File: config.mk
export PLATFORM = ihp-sg13g2
export DESIGN_NAME = fifo_mc_reg
export DESIGN_NICKNAME = d
export VERILOG_FILES = /design/src/rtl/fifo_mc_reg_pkg.sv /design/src/rtl/fifo_mc_reg_ch.sv /design/src/rtl/fifo_mc_reg.sv
export SDC_FILE = /design/constraint.sdc
export NUM_CORES = 1
export LEC_CHECK = 0
export BUFFER_PORTS_ARGS = -buffer_cell sg13g2_buf_2
export CORE_ASPECT_RATIO = 0.9
export CORE_MARGIN = 20
export CORE_UTILIZATION = 37
export CTS_CLUSTER_SIZE = 7
export DETAILED_ROUTE_END_ITERATION = 6
export GPL_ROUTABILITY_DRIVEN = 0
export PLACE_DENSITY = 0.54
export SLEW_MARGIN = 0
export SYNTH_ARGS = -nofsm -noshare
export SYNTH_HDL_FRONTEND = slang
export SYNTH_SLANG_ARGS = --single-unit
File: constraint.sdc
create_clock -name clk -period 2.62 [get_ports clk]
set_clock_uncertainty 0.1 [all_clocks]
set_input_delay 0 -clock clk [delete_from_list [all_inputs] [get_ports clk]]
set_output_delay 0 -clock clk [all_outputs]
set_load 0.02 [all_outputs]
File: src/rtl/fifo_mc_reg_pkg.sv
`default_nettype none
// ============================================================================
//  Module  : fifo_mc_reg_pkg
//  Purpose : Shared definitions for the multi-channel register FIFO bank:
//            default parameter values, per-channel depth derivation and
//            packed-bus slice helpers used by the top level.
//  Ports   : none (package)
//  Rev     : 1.0  initial release
// ============================================================================
package fifo_mc_reg_pkg;

   localparam int c_DEF_NUM_CH   = 4;
   localparam int c_DEF_ADDR_BW  = 2;
   localparam int c_DEF_DATA_BW  = 8;
   localparam int c_DEF_AFULL_TH = 3;

   // Number of entries held by one channel.
   function automatic int fifo_depth(input int addr_bw);
      return 1 << addr_bw;
   endfunction

   // LSB position of channel ch inside a bus packing w bits per channel.
   function automatic int ch_lsb(input int ch, input int w);
      return ch * w;
   endfunction

endpackage
`default_nettype wire

File: src/rtl/fifo_mc_reg_ch.sv
`default_nettype none
// ============================================================================
//  Module  : fifo_mc_ch
//  Purpose : Single-channel register FIFO core: storage, read/write pointers,
//            occupancy count, status decodes and optional sticky error flags.
//  Ports   : clk, rst        - clock, synchronous active-high reset
//            push, pop       - write / read request
//            din             - write data
//            dout            - head entry (0 when empty)
//            num_item        - occupancy 0..2**ADDR_BW
//            full, empty     - occupancy decodes
//            almost_full     - num_item >= AFULL_TH
//            ovf, udf        - sticky overflow / underflow flags
//  Config  : FIFO_MC_ERRFLAG_EN enables the ovf/udf flag registers;
//            otherwise both outputs are tied low.
//  Rev     : 1.0  initial release
// ============================================================================
module fifo_mc_ch
   import fifo_mc_reg_pkg::*;
#(
   parameter int ADDR_BW  = c_DEF_ADDR_BW,
   parameter int DATA_BW  = c_DEF_DATA_BW,
   parameter int AFULL_TH = c_DEF_AFULL_TH
) (
   input  logic               clk,
   input  logic               rst,
   input  logic               push,
   input  logic               pop,
   input  logic [DATA_BW-1:0] din,
   output logic [DATA_BW-1:0] dout,
   output logic [ADDR_BW:0]   num_item,
   output logic               full,
   output logic               empty,
   output logic               almost_full,
   output logic               ovf,
   output logic               udf
);

   localparam int              c_DEPTH    = fifo_depth(ADDR_BW);
   localparam logic [ADDR_BW:0] c_FULL_CNT = (ADDR_BW+1)'(c_DEPTH);
   localparam logic [ADDR_BW:0] c_AFULL    = (ADDR_BW+1)'(AFULL_TH);

   logic [DATA_BW-1:0] r_mem [c_DEPTH];
   logic [ADDR_BW-1:0] r_wr_ptr;
   logic [ADDR_BW-1:0] r_rd_ptr;
   logic [ADDR_BW:0]   r_cnt;

   logic w_full;
   logic w_empty;
   logic w_push_acc;
   logic w_pop_acc;

   assign w_full     = (r_cnt == c_FULL_CNT);
   assign w_empty    = (r_cnt == '0);
   // A full queue still accepts a push when a pop frees the head slot in the
   // same cycle; an empty queue never forwards push data to pop (no bypass).
   assign w_push_acc = push & (~w_full | pop);
   assign w_pop_acc  = pop & ~w_empty;

   always_ff @(posedge clk) begin
      if (rst) begin
         for (int i = 0; i < c_DEPTH; i++) begin
            r_mem[i] <= '0;
         end
         r_wr_ptr <= '0;
         r_rd_ptr <= '0;
         r_cnt    <= '0;
      end else begin
         if (w_push_acc) begin
            r_mem[r_wr_ptr] <= din;
            r_wr_ptr        <= r_wr_ptr + 1'b1;
         end
         if (w_pop_acc) begin
            r_rd_ptr <= r_rd_ptr + 1'b1;
         end
         if (w_push_acc && !w_pop_acc) begin
            r_cnt <= r_cnt + 1'b1;
         end else if (w_pop_acc && !w_push_acc) begin
            r_cnt <= r_cnt - 1'b1;
         end
      end
   end

   assign dout        = w_empty ? '0 : r_mem[r_rd_ptr];
   assign num_item    = r_cnt;
   assign full        = w_full;
   assign empty       = w_empty;
   assign almost_full = (r_cnt >= c_AFULL);

`ifdef FIFO_MC_ERRFLAG_EN
   logic r_ovf;
   logic r_udf;

   always_ff @(posedge clk) begin
      if (rst) begin
         r_ovf <= 1'b0;
         r_udf <= 1'b0;
      end else begin
         if (push && w_full && !pop) begin
            r_ovf <= 1'b1;
         end
         if (pop && w_empty) begin
            r_udf <= 1'b1;
         end
      end
   end

   assign ovf = r_ovf;
   assign udf = r_udf;
`else
   assign ovf = 1'b0;
   assign udf = 1'b0;
`endif

endmodule
`default_nettype wire

File: src/rtl/fifo_mc_reg.sv
`default_nettype none
// ============================================================================
//  Module  : fifo_mc_reg
//  Purpose : Bank of NUM_CH independent register FIFOs, each 2**ADDR_BW deep
//            and DATA_BW wide. The top level only slices the packed buses
//            and replicates the single-channel core.
//  Ports   : clk, rst          - clock, synchronous active-high reset
//            push[NUM_CH]      - per-channel write request
//            pop[NUM_CH]       - per-channel read request
//            din               - channel c at [c*DATA_BW +: DATA_BW]
//            dout              - head entry per channel, same packing
//            num_item          - channel c at [c*(ADDR_BW+1) +: ADDR_BW+1]
//            full, empty, almost_full, ovf, udf - per-channel status
//  Config  : FIFO_MC_ERRFLAG_EN enables sticky ovf/udf flags in every
//            channel; otherwise they read 0.
//  Rev     : 1.0  initial release
// ============================================================================
module fifo_mc_reg
   import fifo_mc_reg_pkg::*;
#(
   parameter int NUM_CH   = c_DEF_NUM_CH,
   parameter int ADDR_BW  = c_DEF_ADDR_BW,
   parameter int DATA_BW  = c_DEF_DATA_BW,
   parameter int AFULL_TH = c_DEF_AFULL_TH
) (
   input  logic                          clk,
   input  logic                          rst,
   input  logic [NUM_CH-1:0]             push,
   input  logic [NUM_CH-1:0]             pop,
   input  logic [NUM_CH*DATA_BW-1:0]     din,
   output logic [NUM_CH*DATA_BW-1:0]     dout,
   output logic [NUM_CH*(ADDR_BW+1)-1:0] num_item,
   output logic [NUM_CH-1:0]             full,
   output logic [NUM_CH-1:0]             empty,
   output logic [NUM_CH-1:0]             almost_full,
   output logic [NUM_CH-1:0]             ovf,
   output logic [NUM_CH-1:0]             udf
);

   localparam int c_CNT_BW = ADDR_BW + 1;

   for (genvar c = 0; c < NUM_CH; c++) begin : g_ch
      fifo_mc_ch #(
         .ADDR_BW  (ADDR_BW),
         .DATA_BW  (DATA_BW),
         .AFULL_TH (AFULL_TH)
      ) u_ch (
         .clk         (clk),
         .rst         (rst),
         .push        (push[c]),
         .pop         (pop[c]),
         .din         (din[ch_lsb(c, DATA_BW) +: DATA_BW]),
         .dout        (dout[ch_lsb(c, DATA_BW) +: DATA_BW]),
         .num_item    (num_item[ch_lsb(c, c_CNT_BW) +: c_CNT_BW]),
         .full        (full[c]),
         .empty       (empty[c]),
         .almost_full (almost_full[c]),
         .ovf         (ovf[c]),
         .udf         (udf[c])
      );
   end

endmodule
`default_nettype wire

File: ihp-sg13g2_excerpts/config.mk
# Excerpt of ihp-sg13g2/config.mk
# A value set with ?= is a default, which the design's own settings replace.
export DONT_USE_CELLS += \
sg13g2_lgcp_1 \
sg13g2_sighold \
sg13g2_slgcp_1 \
sg13g2_dfrbp_2
export IO_PLACER_V ?= Metal2
export IO_PLACER_H ?= Metal3
export MIN_ROUTING_LAYER    ?= Metal2
export MAX_ROUTING_LAYER    ?= Metal5
File: ihp-sg13g2_excerpts/tech.lef
# Excerpt of ihp-sg13g2/lef/sg13g2_tech.lef
LAYER Metal2
  TYPE ROUTING ;
  DIRECTION VERTICAL ;
  PITCH 0.48 ;
  WIDTH 0.20 ;
END Metal2
LAYER Metal3
  TYPE ROUTING ;
  DIRECTION HORIZONTAL ;
  PITCH 0.42 ;
  WIDTH 0.20 ;
END Metal3
LAYER Metal4
  TYPE ROUTING ;
  DIRECTION VERTICAL ;
  PITCH 0.48 ;
  WIDTH 0.20 ;
END Metal4
LAYER Metal5
  TYPE ROUTING ;
  DIRECTION HORIZONTAL ;
  PITCH 0.42 ;
  WIDTH 0.20 ;
END Metal5
# Excerpt of ihp-sg13g2/lef/sg13g2_stdcell.lef
SITE CoreSite
  CLASS CORE ;
  SIZE 0.48 BY 3.78 ;
END CoreSite
File: ihp-sg13g2_excerpts/setRC.tcl
# Excerpt of ihp-sg13g2/setRC.tcl
# Resistance in kohm and capacitance in pF, per um of wire. Final timing uses extracted values instead.
set_layer_rc -layer Metal2 -resistance 2.53519E-03 -capacitance 1.69121E-04
set_layer_rc -layer Metal3 -resistance 1.54329E-03 -capacitance 1.82832E-04
set_layer_rc -layer Metal4 -resistance 6.31424E-04 -capacitance 1.66454E-04
set_layer_rc -layer Metal5 -resistance 6.84051E-04 -capacitance 8.57431E-05
set_wire_rc -signal -resistance 2.07259E-03 -capacitance 1.73072E-04
set_wire_rc -clock -resistance 2.48603E-03 -capacitance 1.44812E-04
File: ihp-sg13g2_excerpts/cells.lib
/* Parts of the Liberty data used for synthesis and timing (excerpt, values as in the source). It
   holds, for a selection of cell families, the type with the most total area after synthesis of run
   1. Some cells of the worst setup path after layout of run 1 are included. Some of that path's
   arcs have their delay table, with only the index points near the path's slews and loads.
   Everything else is left out. */
/* ihp-sg13g2/lib/sg13g2_stdcell_typ_1p20V_25C.lib */
library (sg13g2_stdcell_typ_1p20V_25C) {
  delay_model : table_lookup;
  capacitive_load_unit (1,pf);
  leakage_power_unit : "1pW";
  time_unit : "1ns";
  voltage_unit : "1V";
  input_threshold_pct_fall : 50;
  input_threshold_pct_rise : 50;
  nom_temperature : 25;
  nom_voltage : 1.2;
  output_threshold_pct_fall : 50;
  output_threshold_pct_rise : 50;
  slew_lower_threshold_pct_fall : 20;
  slew_lower_threshold_pct_rise : 20;
  slew_upper_threshold_pct_fall : 80;
  slew_upper_threshold_pct_rise : 80;
  operating_conditions (sg13g2_stdcell_typ_1p20V_25C) {
    process : 1;
    temperature : 25;
    voltage : 1.2;
  }
  lu_table_template (TIMING_DELAY_7x7ds1) {
    variable_1 : input_net_transition;
    variable_2 : total_output_net_capacitance;
  }
  cell (sg13g2_buf_1) {
    area : 7.2576;
    pin (X) {
      direction : "output";
      function : "A";
      timing () {
        related_pin : "A";
        timing_sense : positive_unate;
        timing_type : combinational;
        cell_rise (TIMING_DELAY_7x7ds1) {
          index_1 ("0.174, 0.3294, 0.6408, 1.263");
          index_2 ("0.0234, 0.039, 0.0648");
          values ( \
            "0.170779, 0.214343, 0.286279", \
            "0.202704, 0.246186, 0.317797", \
            "0.249008, 0.292117, 0.363637", \
            "0.315172, 0.358203, 0.429152" \
          );
        }
        cell_fall (TIMING_DELAY_7x7ds1) {
          index_1 ("0.0186, 0.0966, 0.174");
          index_2 ("0.001, 0.0234, 0.039");
          values ( \
            "0.0526983, 0.107891, 0.142774", \
            "0.0854813, 0.142136, 0.177085", \
            "0.105421, 0.163464, 0.198522" \
          );
        }
      }
    }
    pin (A) {
      direction : "input";
      capacitance : 0.00226339;
    }
  }
  cell (sg13g2_buf_2) {
    area : 9.072;
    pin (X) {
      direction : "output";
      function : "A";
      timing () {
        related_pin : "A";
        timing_sense : positive_unate;
        timing_type : combinational;
        cell_fall (TIMING_DELAY_7x7ds1) {
          index_1 ("0.0186, 0.0966");
          index_2 ("0.001, 0.0468, 0.078");
          values ( \
            "0.0610477, 0.122568, 0.157706", \
            "0.0973287, 0.160149, 0.195372" \
          );
        }
      }
    }
    pin (A) {
      direction : "input";
      capacitance : 0.00261926;
    }
  }
  cell (sg13g2_dfrbpq_1) {
    area : 48.9888;
    cell_leakage_power : 510.516;
    pin (Q) {
      direction : "output";
      function : "IQ";
      timing () {
        related_pin : "CLK";
        timing_sense : non_unate;
        timing_type : rising_edge;
        cell_fall (TIMING_DELAY_7x7ds1) {
          index_1 ("0.0186, 0.0966");
          index_2 ("0.001, 0.0234");
          values ( \
            "0.154285, 0.209118", \
            "0.191894, 0.246853" \
          );
        }
      }
    }
    pin (CLK) {
      direction : "input";
      capacitance : 0.00276968;
    }
    pin (D) {
      direction : "input";
      capacitance : 0.00141962;
    }
    pin (RESET_B) {
      direction : "input";
      capacitance : 0.00508666;
    }
    ff (IQ,IQN) {
      clear : "RESET_B'";
      clocked_on : "CLK";
      next_state : "D";
    }
  }
  cell (sg13g2_mux4_1) {
    area : 38.1024;
    cell_leakage_power : 464.975;
    pin (X) {
      direction : "output";
      function : "(A0*(!S0*!S1))+(A1*(S0*!S1))+(A2*(!S0*S1))+(A3*(S0*S1))";
    }
    pin (A0) {
      direction : "input";
      capacitance : 0.0027824;
    }
    pin (A1) {
      direction : "input";
      capacitance : 0.00275974;
    }
    pin (A2) {
      direction : "input";
      capacitance : 0.00278105;
    }
    pin (A3) {
      direction : "input";
      capacitance : 0.00284281;
    }
    pin (S0) {
      direction : "input";
      capacitance : 0.00824878;
    }
    pin (S1) {
      direction : "input";
      capacitance : 0.00501805;
    }
  }
  cell (sg13g2_nand2_1) {
    area : 7.2576;
    cell_leakage_power : 81.2456;
    pin (Y) {
      direction : "output";
      function : "!(A*B)";
    }
    pin (A) {
      direction : "input";
      capacitance : 0.00288593;
    }
    pin (B) {
      direction : "input";
      capacitance : 0.00297812;
    }
  }
  cell (sg13g2_nor2b_1) {
    area : 9.072;
    pin (Y) {
      direction : "output";
      function : "!(A+!B_N)";
      timing () {
        related_pin : "A";
        timing_sense : negative_unate;
        timing_type : combinational;
        cell_fall (TIMING_DELAY_7x7ds1) {
          index_1 ("0.0966, 0.174, 0.3294");
          index_2 ("0.001, 0.0234, 0.039");
          values ( \
            "0.0430792, 0.119788, 0.157283", \
            "0.0544813, 0.15415, 0.198173", \
            "0.0687593, 0.205549, 0.262289" \
          );
        }
      }
    }
    pin (A) {
      direction : "input";
      capacitance : 0.00292348;
    }
    pin (B_N) {
      direction : "input";
      capacitance : 0.00226593;
    }
  }
  cell (sg13g2_nor3_1) {
    area : 9.072;
    pin (Y) {
      direction : "output";
      function : "!(A+B+C)";
      timing () {
        related_pin : "C";
        timing_sense : negative_unate;
        timing_type : combinational;
        cell_rise (TIMING_DELAY_7x7ds1) {
          index_1 ("0.0186, 0.0966, 0.174, 0.3294");
          index_2 ("0.0234, 0.039");
          values ( \
            "0.255903, 0.392517", \
            "0.28532, 0.42247", \
            "0.315647, 0.452484", \
            "0.375461, 0.516709" \
          );
        }
      }
    }
    pin (A) {
      direction : "input";
      capacitance : 0.00301098;
    }
    pin (B) {
      direction : "input";
      capacitance : 0.00302226;
    }
    pin (C) {
      direction : "input";
      capacitance : 0.00289876;
    }
  }
}
# --- Cells and area after synthesis of run 1, for the excerpt's cell types ---
synth_cell_usage:
  columns: ["cell_type", "count", "total_area_um2"]
  rows:
  - ["dfrbpq_1", 164, 8034.2]
  - ["nand2_1", 203, 1473.3]
  - ["mux4_1", 32, 1219.3]
  - ["nor2b_1", 111, 1007.0]
  - ["buf_1", 44, 319.3]
  - ["buf_2", 28, 254.0]
  - ["nor3_1", 9, 81.6]
  - ["types not in the excerpt (29)", 331, 3908.2]
  - ["total", 922, 16296.9]

# --- Worst setup path after layout of run 1, arc by arc ---
# Loads are pin plus wire capacitance. Wire resistance can move a delay away from a plain table lookup.
layout_launch:
  kind: "reg-to-output"
  launch_clock_arrival_ns: 0.3672
layout_path_arcs:
  columns: ["cell_type", "arc", "edges", "input_wire_delay_ns", "in_slew_ns", "fanout", "output_load_pF", "cell_delay_ns", "t_out_ns"]
  rows:
  - ["dfrbpq_1", "CLK->Q", "rise->fall", 0.0000, 0.0261, 3, 0.0101, 0.1800, 0.5472]
  - ["buf_1", "A->X", "fall->fall", 0.0001, 0.0395, 8, 0.0362, 0.1454, 0.6927]
  - ["nor3_1", "C->Y", "fall->rise", 0.0006, 0.1174, 6, 0.0296, 0.3474, 1.0406]
  - ["buf_1", "A->X", "rise->rise", 0.0008, 0.3927, 6, 0.0304, 0.2312, 1.2726]
  - ["nor2b_1", "A->Y", "rise->fall", 0.0005, 0.1317, 1, 0.0096, 0.0815, 1.3547]
  - ["buf_2", "A->X", "fall->fall", 0.0001, 0.0564, 1, 0.0223, 0.1073, 1.4622]
layout_path_end:
  arrival_ns: 1.4625
  t_required_ns: 2.5200
  slack_ns: 1.0575

==> impl_metrics.tcl, run 1 <==
set metrics [dict create \
    dr.pass1.iters 6 \
    p_per_area_nw_per_um2 342 \
    cp_max_fo 8 \
    slowest_stage "nor3_1" \
    route.metal3.wl_mm 14.0 \
    status "finished, violations left" \
    p_leak_nw 1510 \
    netlist_area_um2 16300 \
    grt_pass1_wl_mm 48.8 \
    hp-class "primary input to flip-flop" \
    synthCells 922 \
    crit_top_cell "buf_1" \
    antenna_found_initial 0 \
    maxSlewViolCount 0 \
    nWellTaps 0 \
    path_cells "buf_1 > nor3_1 > buf_1 > nor2b_1 > buf_2" \
    clkSinkCount 164 \
    tightest_slew_ns 0.624 \
    cts_hold_buffers 42 \
    io_pins 106 \
    cts_setup_buffers 0 \
    rr_startpoint "g_ch[1].u_ch.num_item[0]" \
    synth_top_area_cell "dfrbpq_1" \
    hold_viol 0 \
    worstHoldStart "rst" \
    critPathKind "flip-flop to primary output" \
    final_layout_size_suffix_gt1_frac 0.135 \
    wl_per_cell_um 24.8 \
    yosys.cell_types.count 36 \
    holdPathStages 3 \
    insertedDiodeCount 0 \
    reg2regPathDepth 6 \
    rr_endpoint "g_ch[1].u_ch.r_mem[2][3]" \
    clk_latency_ns 0.39 \
    die_area_um2 62500 \
    overflow 0 \
    rows 51 \
    wirelength_mm 30.9 \
    synth.area.top_cells "dfrbpq_1 49%, nand2_1 9.0%, mux4_1 7.5%, a21oi_1 6.7%, nor2b_1 6.2%" \
    via_count 6717 \
    yosysWarnings 1 \
    grt_max_degree 17 \
    maxSlewHeadroom 0.751 \
    chipHeight_um 239 \
    most-common-layout-cells "203 x nand2_1, 164 x dfrbpq_1, 164 x tiehi" \
    synth_seq_cells 164 \
    track_usage 0.0665 \
    fin_crit_sh 0.596 \
    final_common_cell "nand2_1" \
    cp-end-kind "primary output" \
    io_buffer_count 97 \
    drv_fanout 1 \
    syn2layout_area_growth_pct 22.3 \
    max_freq_mhz 640 \
    routed-wl-metal4_um 179 \
    startpoint_type "flip-flop" \
    final.setup.tns_ns 0 \
    drv_cap 0 \
    min_to "g_ch[1].u_ch.r_mem[2][6]" \
    initial_utilization 0.383 \
    cts_buffer_depth 3 \
    setup_viol 0 \
    ant_nets 0 \
    rsz0062_at_grt "false" \
    cts_resized 0 \
    slowest_delay_ns 0.35 \
    cp.required_ns 2.52 \
    ys_seq_area_frac 0.493 \
    wl_metal2_mm 16.7 \
    ys_dominant_reg_cell "dfrbpq_1" \
    dp.cells 1150 \
    coreArea_um2 42600 \
    drc 0 \
    utilization 0.468 \
    cts.clk_slew.worst_paths_ns 0.03 \
    root_buffer "buf_8" \
    layout.cells.non_filler 1245 \
    avgViaCountPerCell 5.40 \
    syn_avg_cell_area_um2 17.7 \
    violations "fanout limit" \
    yosys.area.top_type_share 0.493 \
    cts_buffers 49 \
    cts_tree "built" \
    ir_worst_vdd_uv 5890 \
    die_x_um 261 \
    drt_iter0_drc 268 \
    dp_hpwl_mm 21.6 \
    arrival_ns 1.46 \
    h-tree-depth 5 \
    reg2reg_slack_ns 1.08 \
    finalNetCount 1285 \
    finalCriticalPeriod_ns 1.56 \
    grt_pass1_vias 7157 \
    finalPower_w 0.00682 \
]
per-layer routing:
layer,track usage,up-vias,share of wire
Metal1,-,3713,-
Metal2,0.161,2965,0.54
Metal3,0.110,39,0.45
Metal4,0,0,0.0058
Metal5,0,-,0
where the power goes:
part           switching, W  total (W)  internal (W)
logic              0.000255   0.000556      0.000300
registers         0.0000622    0.00359       0.00352
clock network      0.000862    0.00268       0.00182
worst max-delay path by stage:
stage / from / end / slack, ns / depth (start not counted)
6_report: g_ch[0].u_ch.num_item[2] / dout[7] / 1.06 / 5
5_1_grt: g_ch[0].u_ch.num_item[2] / dout[7] / 0.87 / 5
4_1_cts: g_ch[0].u_ch.num_item[2] / dout[7] / 0.96 / 5
3_5_place_dp: g_ch[1].u_ch.num_item[0] / g_ch[1].u_ch.r_mem[0][7] / 1.19 / 6
3_3_place_gp: g_ch[1].u_ch.num_item[0] / g_ch[1].u_ch.r_mem[0][7] / 1.20 / 6
2_1_floorplan: g_ch[2].u_ch.num_item[2] / g_ch[2].u_ch.r_mem[0][0] / 1.42 / 7
flip-flops by register name, indices dropped and copies added, names as in the netlist, named ones only:
name,cells
g_ch.u_ch.r_mem,128
g_ch.u_ch.num_item,12
g_ch.u_ch.r_rd_ptr,8
g_ch.u_ch.r_wr_ptr,8
cell families after synthesis:
logic type,count (synthesis),share of synthesized area
simple gates,407,0.211
flops,164,0.493
compound gates,160,0.0983
buf+inv,109,0.0723
mux,64,0.110
xor+xnor,16,0.0143
other cells,2,0.000891
per-stage QoR:
stage | hold slack, ns | instance area, um2 | worst slack (ns)
finish | 0.0832 | 19900 | 1.06
global route | 0.0325 | 19900 | 0.874
CTS | 0.0641 | 19900 | 0.962
detailed placement | 0.0983 | 17700 | 1.19
global placement | 0.0958 | 17700 | 1.20
floorplan | 0.00576 | 17500 | 1.42
synth_stat cells, types with 2 or more instances:
library cell and instances:
nand3b_1 17, mux2_1 32, a21oi_2 13, a21o_1 16
xnor2_1 11, nand2_1 203, xor2_1 5, nor3_1 9
and4_1 3, nand2b_1 8, mux4_1 32, o21ai_1 7
a221oi_1 4, and3_1 4, inv_1 8, nor2b_1 111
nor2_1 20, buf_8 12, and2_1 5, nand3_1 8
a21oi_1 120, buf_1 44, dfrbpq_1 164, nor4_1 8
nor2b_2 2, buf_4 16, nor2_2 4, buf_2 28
critical path, delay by kind of cell (launching register included):
| family | cells | cell delay [ns] |
|---|---|---|
| simple gates | 2 | 0.43 |
| flops | 1 | 0.18 |
| buf+inv | 3 | 0.49 |
area by class of cell:
class                      instances  area (um2)
multi-input combinational        647        7070
fill                            2534       22600
tie                              172        1250
clock inverter                     4        21.8
sequential                       164        8030
timing repair buffer             201        2020
clock buffer                      49        1500
inverter                           8        43.5
(Power assumes the default switching activity.)
==> run 2, diff against run 1 <==
--- a/config.mk
+++ b/config.mk
@@ -12,7 +12,7 @@
 export CTS_CLUSTER_SIZE = 7
 export DETAILED_ROUTE_END_ITERATION = 6
 export GPL_ROUTABILITY_DRIVEN = 0
-export PLACE_DENSITY = 0.54
+export PLACE_DENSITY = 0.56
 export SLEW_MARGIN = 0
 export SYNTH_ARGS = -nofsm -noshare
 export SYNTH_HDL_FRONTEND = slang
==> constraint.sdc (replaced) <==
create_clock -name clk -period 1.39 [get_ports clk]
set_clock_uncertainty 0.1 [all_clocks]
set_input_delay 0 -clock clk [delete_from_list [all_inputs] [get_ports clk]]
set_output_delay 0 -clock clk [all_outputs]
set_load 0.02 [all_outputs]
==> impl_metrics.tcl, run 2 (synthesis gave the netlist of run 1 again) <==
set metrics [dict create \
    p_leak_nw 1500 \
    cts.clk_slew.worst_paths_ns 0.03 \
    startpoint_type "flip-flop" \
    cp.required_ns 1.29 \
    drv_cap 0 \
    p_int_w 0.0107 \
    io_pins 106 \
    pwr-share-clk 0.390 \
    final_layout_size_suffix_gt1_frac 0.153 \
    reg2reg_slack_ns 0.16 \
    drv_fanout 1 \
    p_per_area_nw_per_um2 635 \
    hold_viol 0 \
    overflow 0 \
    largest_reg_flops 128 \
    rows 51 \
    die_area_um2 62500 \
    grt_pass1_wl_mm 50.0 \
    cts_buffer_depth 3 \
    slowest_delay_ns 0.28 \
    finalCriticalPeriod_ns 1.27 \
    drc 0 \
    nWellTaps 0 \
    violations "fanout limit" \
    antenna_found_initial 0 \
    cts_buffers 49 \
    initial_utilization 0.383 \
    critPathKind "flip-flop to primary output" \
    switchingPower_w 0.00221 \
    finalNetCount 1312 \
    via_count 6921 \
    status "finished, violations left" \
    slowest_stage "mux4_1" \
    setup_slack_ns 0.119 \
    reg2regPathDepth 5 \
    power_frac_comb 0.088 \
    rr_startpoint "g_ch[0].u_ch.num_item[0]" \
    final.setup.tns_ns 0 \
    h-tree-depth 5 \
    max_freq_mhz 787 \
    io_buffer_count 97 \
    cp_max_fo 8 \
    maxSlewViolCount 0 \
    cp-end-kind "primary output" \
    coreArea_um2 42600 \
    wl_per_cell_um 24.6 \
    rr_endpoint "g_ch[0].u_ch.r_mem[1][2]" \
    dp_hpwl_mm 22.5 \
    grt_max_degree 17 \
    power_frac_seq 0.522 \
    insertedDiodeCount 0 \
    syn2layout_area_growth_pct 24.4 \
    rsz0062_at_grt "false" \
    tightest_slew_ns 0.294 \
    most-common-layout-cells "203 x nand2_1, 164 x tiehi, 163 x dfrbpq_1" \
    power_switching_share 0.172 \
    setup_viol 0 \
    clk_latency_ns 0.37 \
    ir_worst_vdd_uv 8400 \
    cts_tree "built" \
    chipHeight_um 239 \
    path_cells "buf_4 > mux4_1 > nor2b_1 > buf_2" \
    fin_crit_sh 0.914 \
    die_x_um 261 \
    place_worst_setup_slack_ns 0.172 \
    arrival_ns 1.17 \
    final_common_cell "nand2_1" \
    avgViaCountPerCell 5.44 \
    maxSlewHeadroom 0.883 \
    max_flop_register "g_ch.u_ch.r_mem" \
    drt_iter0_drc 241 \
    dpl_cell_area_um2 18000 \
    ant_nets 0 \
    dr.pass1.iters 4 \
    root_buffer "buf_8" \
    worstHoldStart "din[17]" \
    wirelength_mm 31.2 \
    final_cell_area_um2 20300 \
    track_usage 0.0677 \
    clkSinkCount 164 \
    crit_end "dout[19]" \
    hp-class "primary input to flip-flop" \
    grt_pass1_vias 7498 \
]
==> run 2: cell count changes in the layout (fill, tap and decap cells not counted), sizes merged <==
cell / change
buf: +28
dlygate4sd3: -1
==> run 2: per-layer routing <==
layer,track usage,wire [um]
Metal5,0,1
Metal4,0,327
Metal3,0.110,14000
Metal2,0.166,16900
==> run 2: worst min path at each step <==
stage,to,cells past startpoint
floorplan,g_ch[0].u_ch.r_mem[1][0],2
global placement,g_ch[3].u_ch.r_mem[3][7],3
detailed placement,g_ch[3].u_ch.r_mem[2][7],3
CTS,g_ch[3].u_ch.r_mem[2][7],4
global route,g_ch[0].u_ch.r_mem[1][6],4
finish,g_ch[2].u_ch.r_mem[3][1],4
==> run 2: power by group through the flow <==
stage,Sequential (W),Clock [W],Combinational (W)
floorplan,0.00675,0,0.000838
global placement,0.00678,0,0.00104
detailed placement,0.00678,0,0.00104
CTS,0.00672,0.00513,0.00112
global route,0.00674,0.00533,0.00124
finish,0.00672,0.00502,0.00113
==> run 2: layout make-up <==
type,count,area (um2)
Clock buffer,49,1500
Clock inverter,4,21.8
Fill cell,2506,22300
Inverter,8,43.5
Multi-Input combinational cell,647,7100
Sequential cell,164,8040
Tie cell,172,1250
Timing Repair Buffer,228,2330
==> run 2: worst max-delay path, delay by kind of cell (launching register included) <==
| family | cells | cell delay [ns] |
|---|---|---|
| muxes | 1 | 0.28 |
| buffers and inverters | 2 | 0.27 |
| and+or+nand+nor | 1 | 0.09 |
| DFF | 1 | 0.17 |
==> run 2: what timing repair did <==
action | 4_1_cts | 5_1_grt
setup endpoints to repair | 23 | 33
cloned | 0 | 0
hold buffers | 41 | 0
setup buffers | 0 | 3
endpoints found under the hold margin | 164 | 0
pin swaps | 0 | 2
gates resized for setup | 8 | 12
==> run 2: stage by stage <==
stage / util / total power, W / instances / hold slack, ns
CTS: 0.474 / 0.0130 / 1269 / 0.0669
global placement: 0.422 / 0.00782 / 1175 / 0.0957
floorplan: - / 0.00759 / 1092 / 0.00576
detailed placement: 0.422 / 0.00782 / 1175 / 0.0953
global route: 0.476 / 0.0133 / 1272 / 0.0785
finish: 0.476 / 0.0129 / 1272 / 0.0978
==> run 3, diff against run 2 <==
--- a/config.mk
+++ b/config.mk
@@ -6,7 +6,7 @@
 export NUM_CORES = 1
 export LEC_CHECK = 0
 export BUFFER_PORTS_ARGS = -buffer_cell sg13g2_buf_2
-export CORE_ASPECT_RATIO = 0.9
+export CORE_ASPECT_RATIO = 0.5
 export CORE_MARGIN = 20
 export CORE_UTILIZATION = 37
 export CTS_CLUSTER_SIZE = 7
==> impl_metrics.tcl, run 3 (synthesis gave the netlist of run 1 again) <==
set metrics [dict create \
    chipHeight_um 188 \
    ant_nets 0 \
    dp_hpwl_mm 22.7 \
    final_common_cell "nand2_1" \
    dr.pass1.iters 4 \
    critPathKind "flip-flop to primary output" \
    wl_metal2_mm 17.5 \
    dp.cells 1177 \
    routed-wl-metal4_um 231 \
    place_worst_setup_slack_ns 0.118 \
    setup_slack_ns 0.117 \
    critical_path_buf_inv_count 2 \
    root_buffer "buf_16" \
    violations "fanout limit" \
    path_cells "buf_2 > mux4_1 > nor2b_1 > buf_2" \
    fin_crit_sh 0.916 \
    route.metal3.wl_mm 13.6 \
    io_buffer_count 97 \
    maxSlewHeadroom 0.814 \
    final_layout_size_suffix_gt1_frac 0.148 \
    initial_utilization 0.382 \
    avgViaCountPerCell 5.40 \
    status "finished, violations left" \
    largest_reg_flops 128 \
    io_pins 106 \
    grt_max_degree 17 \
    arrival_ns 1.17 \
    grt_pass1_wl_mm 50.0 \
    clkSinkCount 164 \
    slowest_stage "mux4_1" \
    finalPower_w 0.0148 \
    max_freq_mhz 786 \
    clk_latency_ns 0.29 \
    most-common-layout-cells "203 x nand2_1, 164 x dfrbpq_1, 164 x tiehi" \
    syn2layout_area_growth_pct 28.2 \
    cp-end-kind "primary output" \
    max_flop_register "g_ch.u_ch.r_mem" \
    cts_tree "built" \
    finalCriticalPeriod_ns 1.27 \
    drv_fanout 1 \
    rows 38 \
    drc 0 \
    via_count 6860 \
    drt_iter0_drc 281 \
    finalNetCount 1311 \
    p_per_area_nw_per_um2 710 \
    cts.clk_slew.worst_paths_ns 0.02 \
    coreArea_um2 42600 \
    ir_worst_vdd_uv 13300 \
    maxSlewViolCount 0 \
    cpLargestDelayFamily "buffers and inverters" \
    die_area_um2 63500 \
    wl_per_cell_um 24.7 \
    cp.required_ns 1.29 \
    crit_top_cell "buf_2" \
    cts_buffer_depth 3 \
    hp-class "primary input to flip-flop" \
    hold_viol 0 \
    startpoint_type "flip-flop" \
    fillers 2418 \
    cts_buffers 49 \
    h-tree-depth 5 \
    tightest_slew_ns 0.467 \
    rsz0062_at_grt "false" \
    slowest_delay_ns 0.30 \
    nWellTaps 0 \
    grt_pass1_vias 7429 \
    antenna_found_initial 0 \
    layout.cells.non_filler 1271 \
    cp_max_fo 8 \
    final.setup.tns_ns 0 \
    overflow 0 \
    die_x_um 337 \
    track_usage 0.0660 \
    insertedDiodeCount 0 \
    p_leak_nw 1490 \
    setup_viol 0 \
    drv_cap 0 \
    wirelength_mm 31.4 \
]
run 3: what timing repair did:
action | CTS | global route
hold buffers | 41 | 0
setup buffers | 0 | 0
setup endpoints to repair | 18 | 17
resized for setup | 3 | 3
endpoints found under the hold margin | 156 | 0
run 3: per-stage QoR:
stage,cell area [um2],util,hold slack (ns)
final,20900,0.491,0.180
after CTS,20900,0.490,0.134
after global routing,20900,0.491,0.161
after detailed placement,18000,0.421,0.0953
after global placement,17900,0.421,0.0931
after floorplan,17500,-,0.00576
run 3: worst min-delay path, stage by stage:
cell and delay (ns):
dlygate4sd3_1 0.36, buf_2 0.09, nand2_1 0.04, a21oi_1 0.05
run 3: final timing paths:
| check | start | end | slack [ns] | depth (start not counted) |
|---|---|---|---|---|
| worst max-delay path | flip-flop | dout[29] | 0.12 | 4 |
| worst min-delay path | din[4] | g_ch[0].u_ch.r_mem[2][4] | 0.18 | 4 |
| worst max register to register | g_ch[3].u_ch.num_item[2] | g_ch[3].u_ch.r_mem[1][7] | 0.13 | 6 |
| worst min register to register | g_ch[3].u_ch.r_mem[1][6] | g_ch[3].u_ch.r_mem[1][6] | 0.19 | 2 |
run 3: power breakdown:
part | total [W] | internal, W | switching (W)
Combinational | 0.00112 | 0.000586 | 0.000535
Sequential | 0.00673 | 0.00665 | 0.0000790
Clock | 0.00700 | 0.00511 | 0.00189
run 3: cell type report:
type,count,area (um2),area share
clock buffers,49,2220,0.106
repair buffers,227,2230,0.107
flip-flops and latches,164,8030,0.384
inverters,8,43.5,0.00208
clock inverters,4,21.8,0.00104
tie cells,172,1250,0.0597
multi-input cells,647,7100,0.340
run 3: metal layers:
layer	share of wire	GRT usage	vias up
Metal5	0	0	-
Metal4	0.0074	0.000734	0
Metal3	0.43	0.107	42
Metal2	0.56	0.161	3059
Metal1	-	-	3759
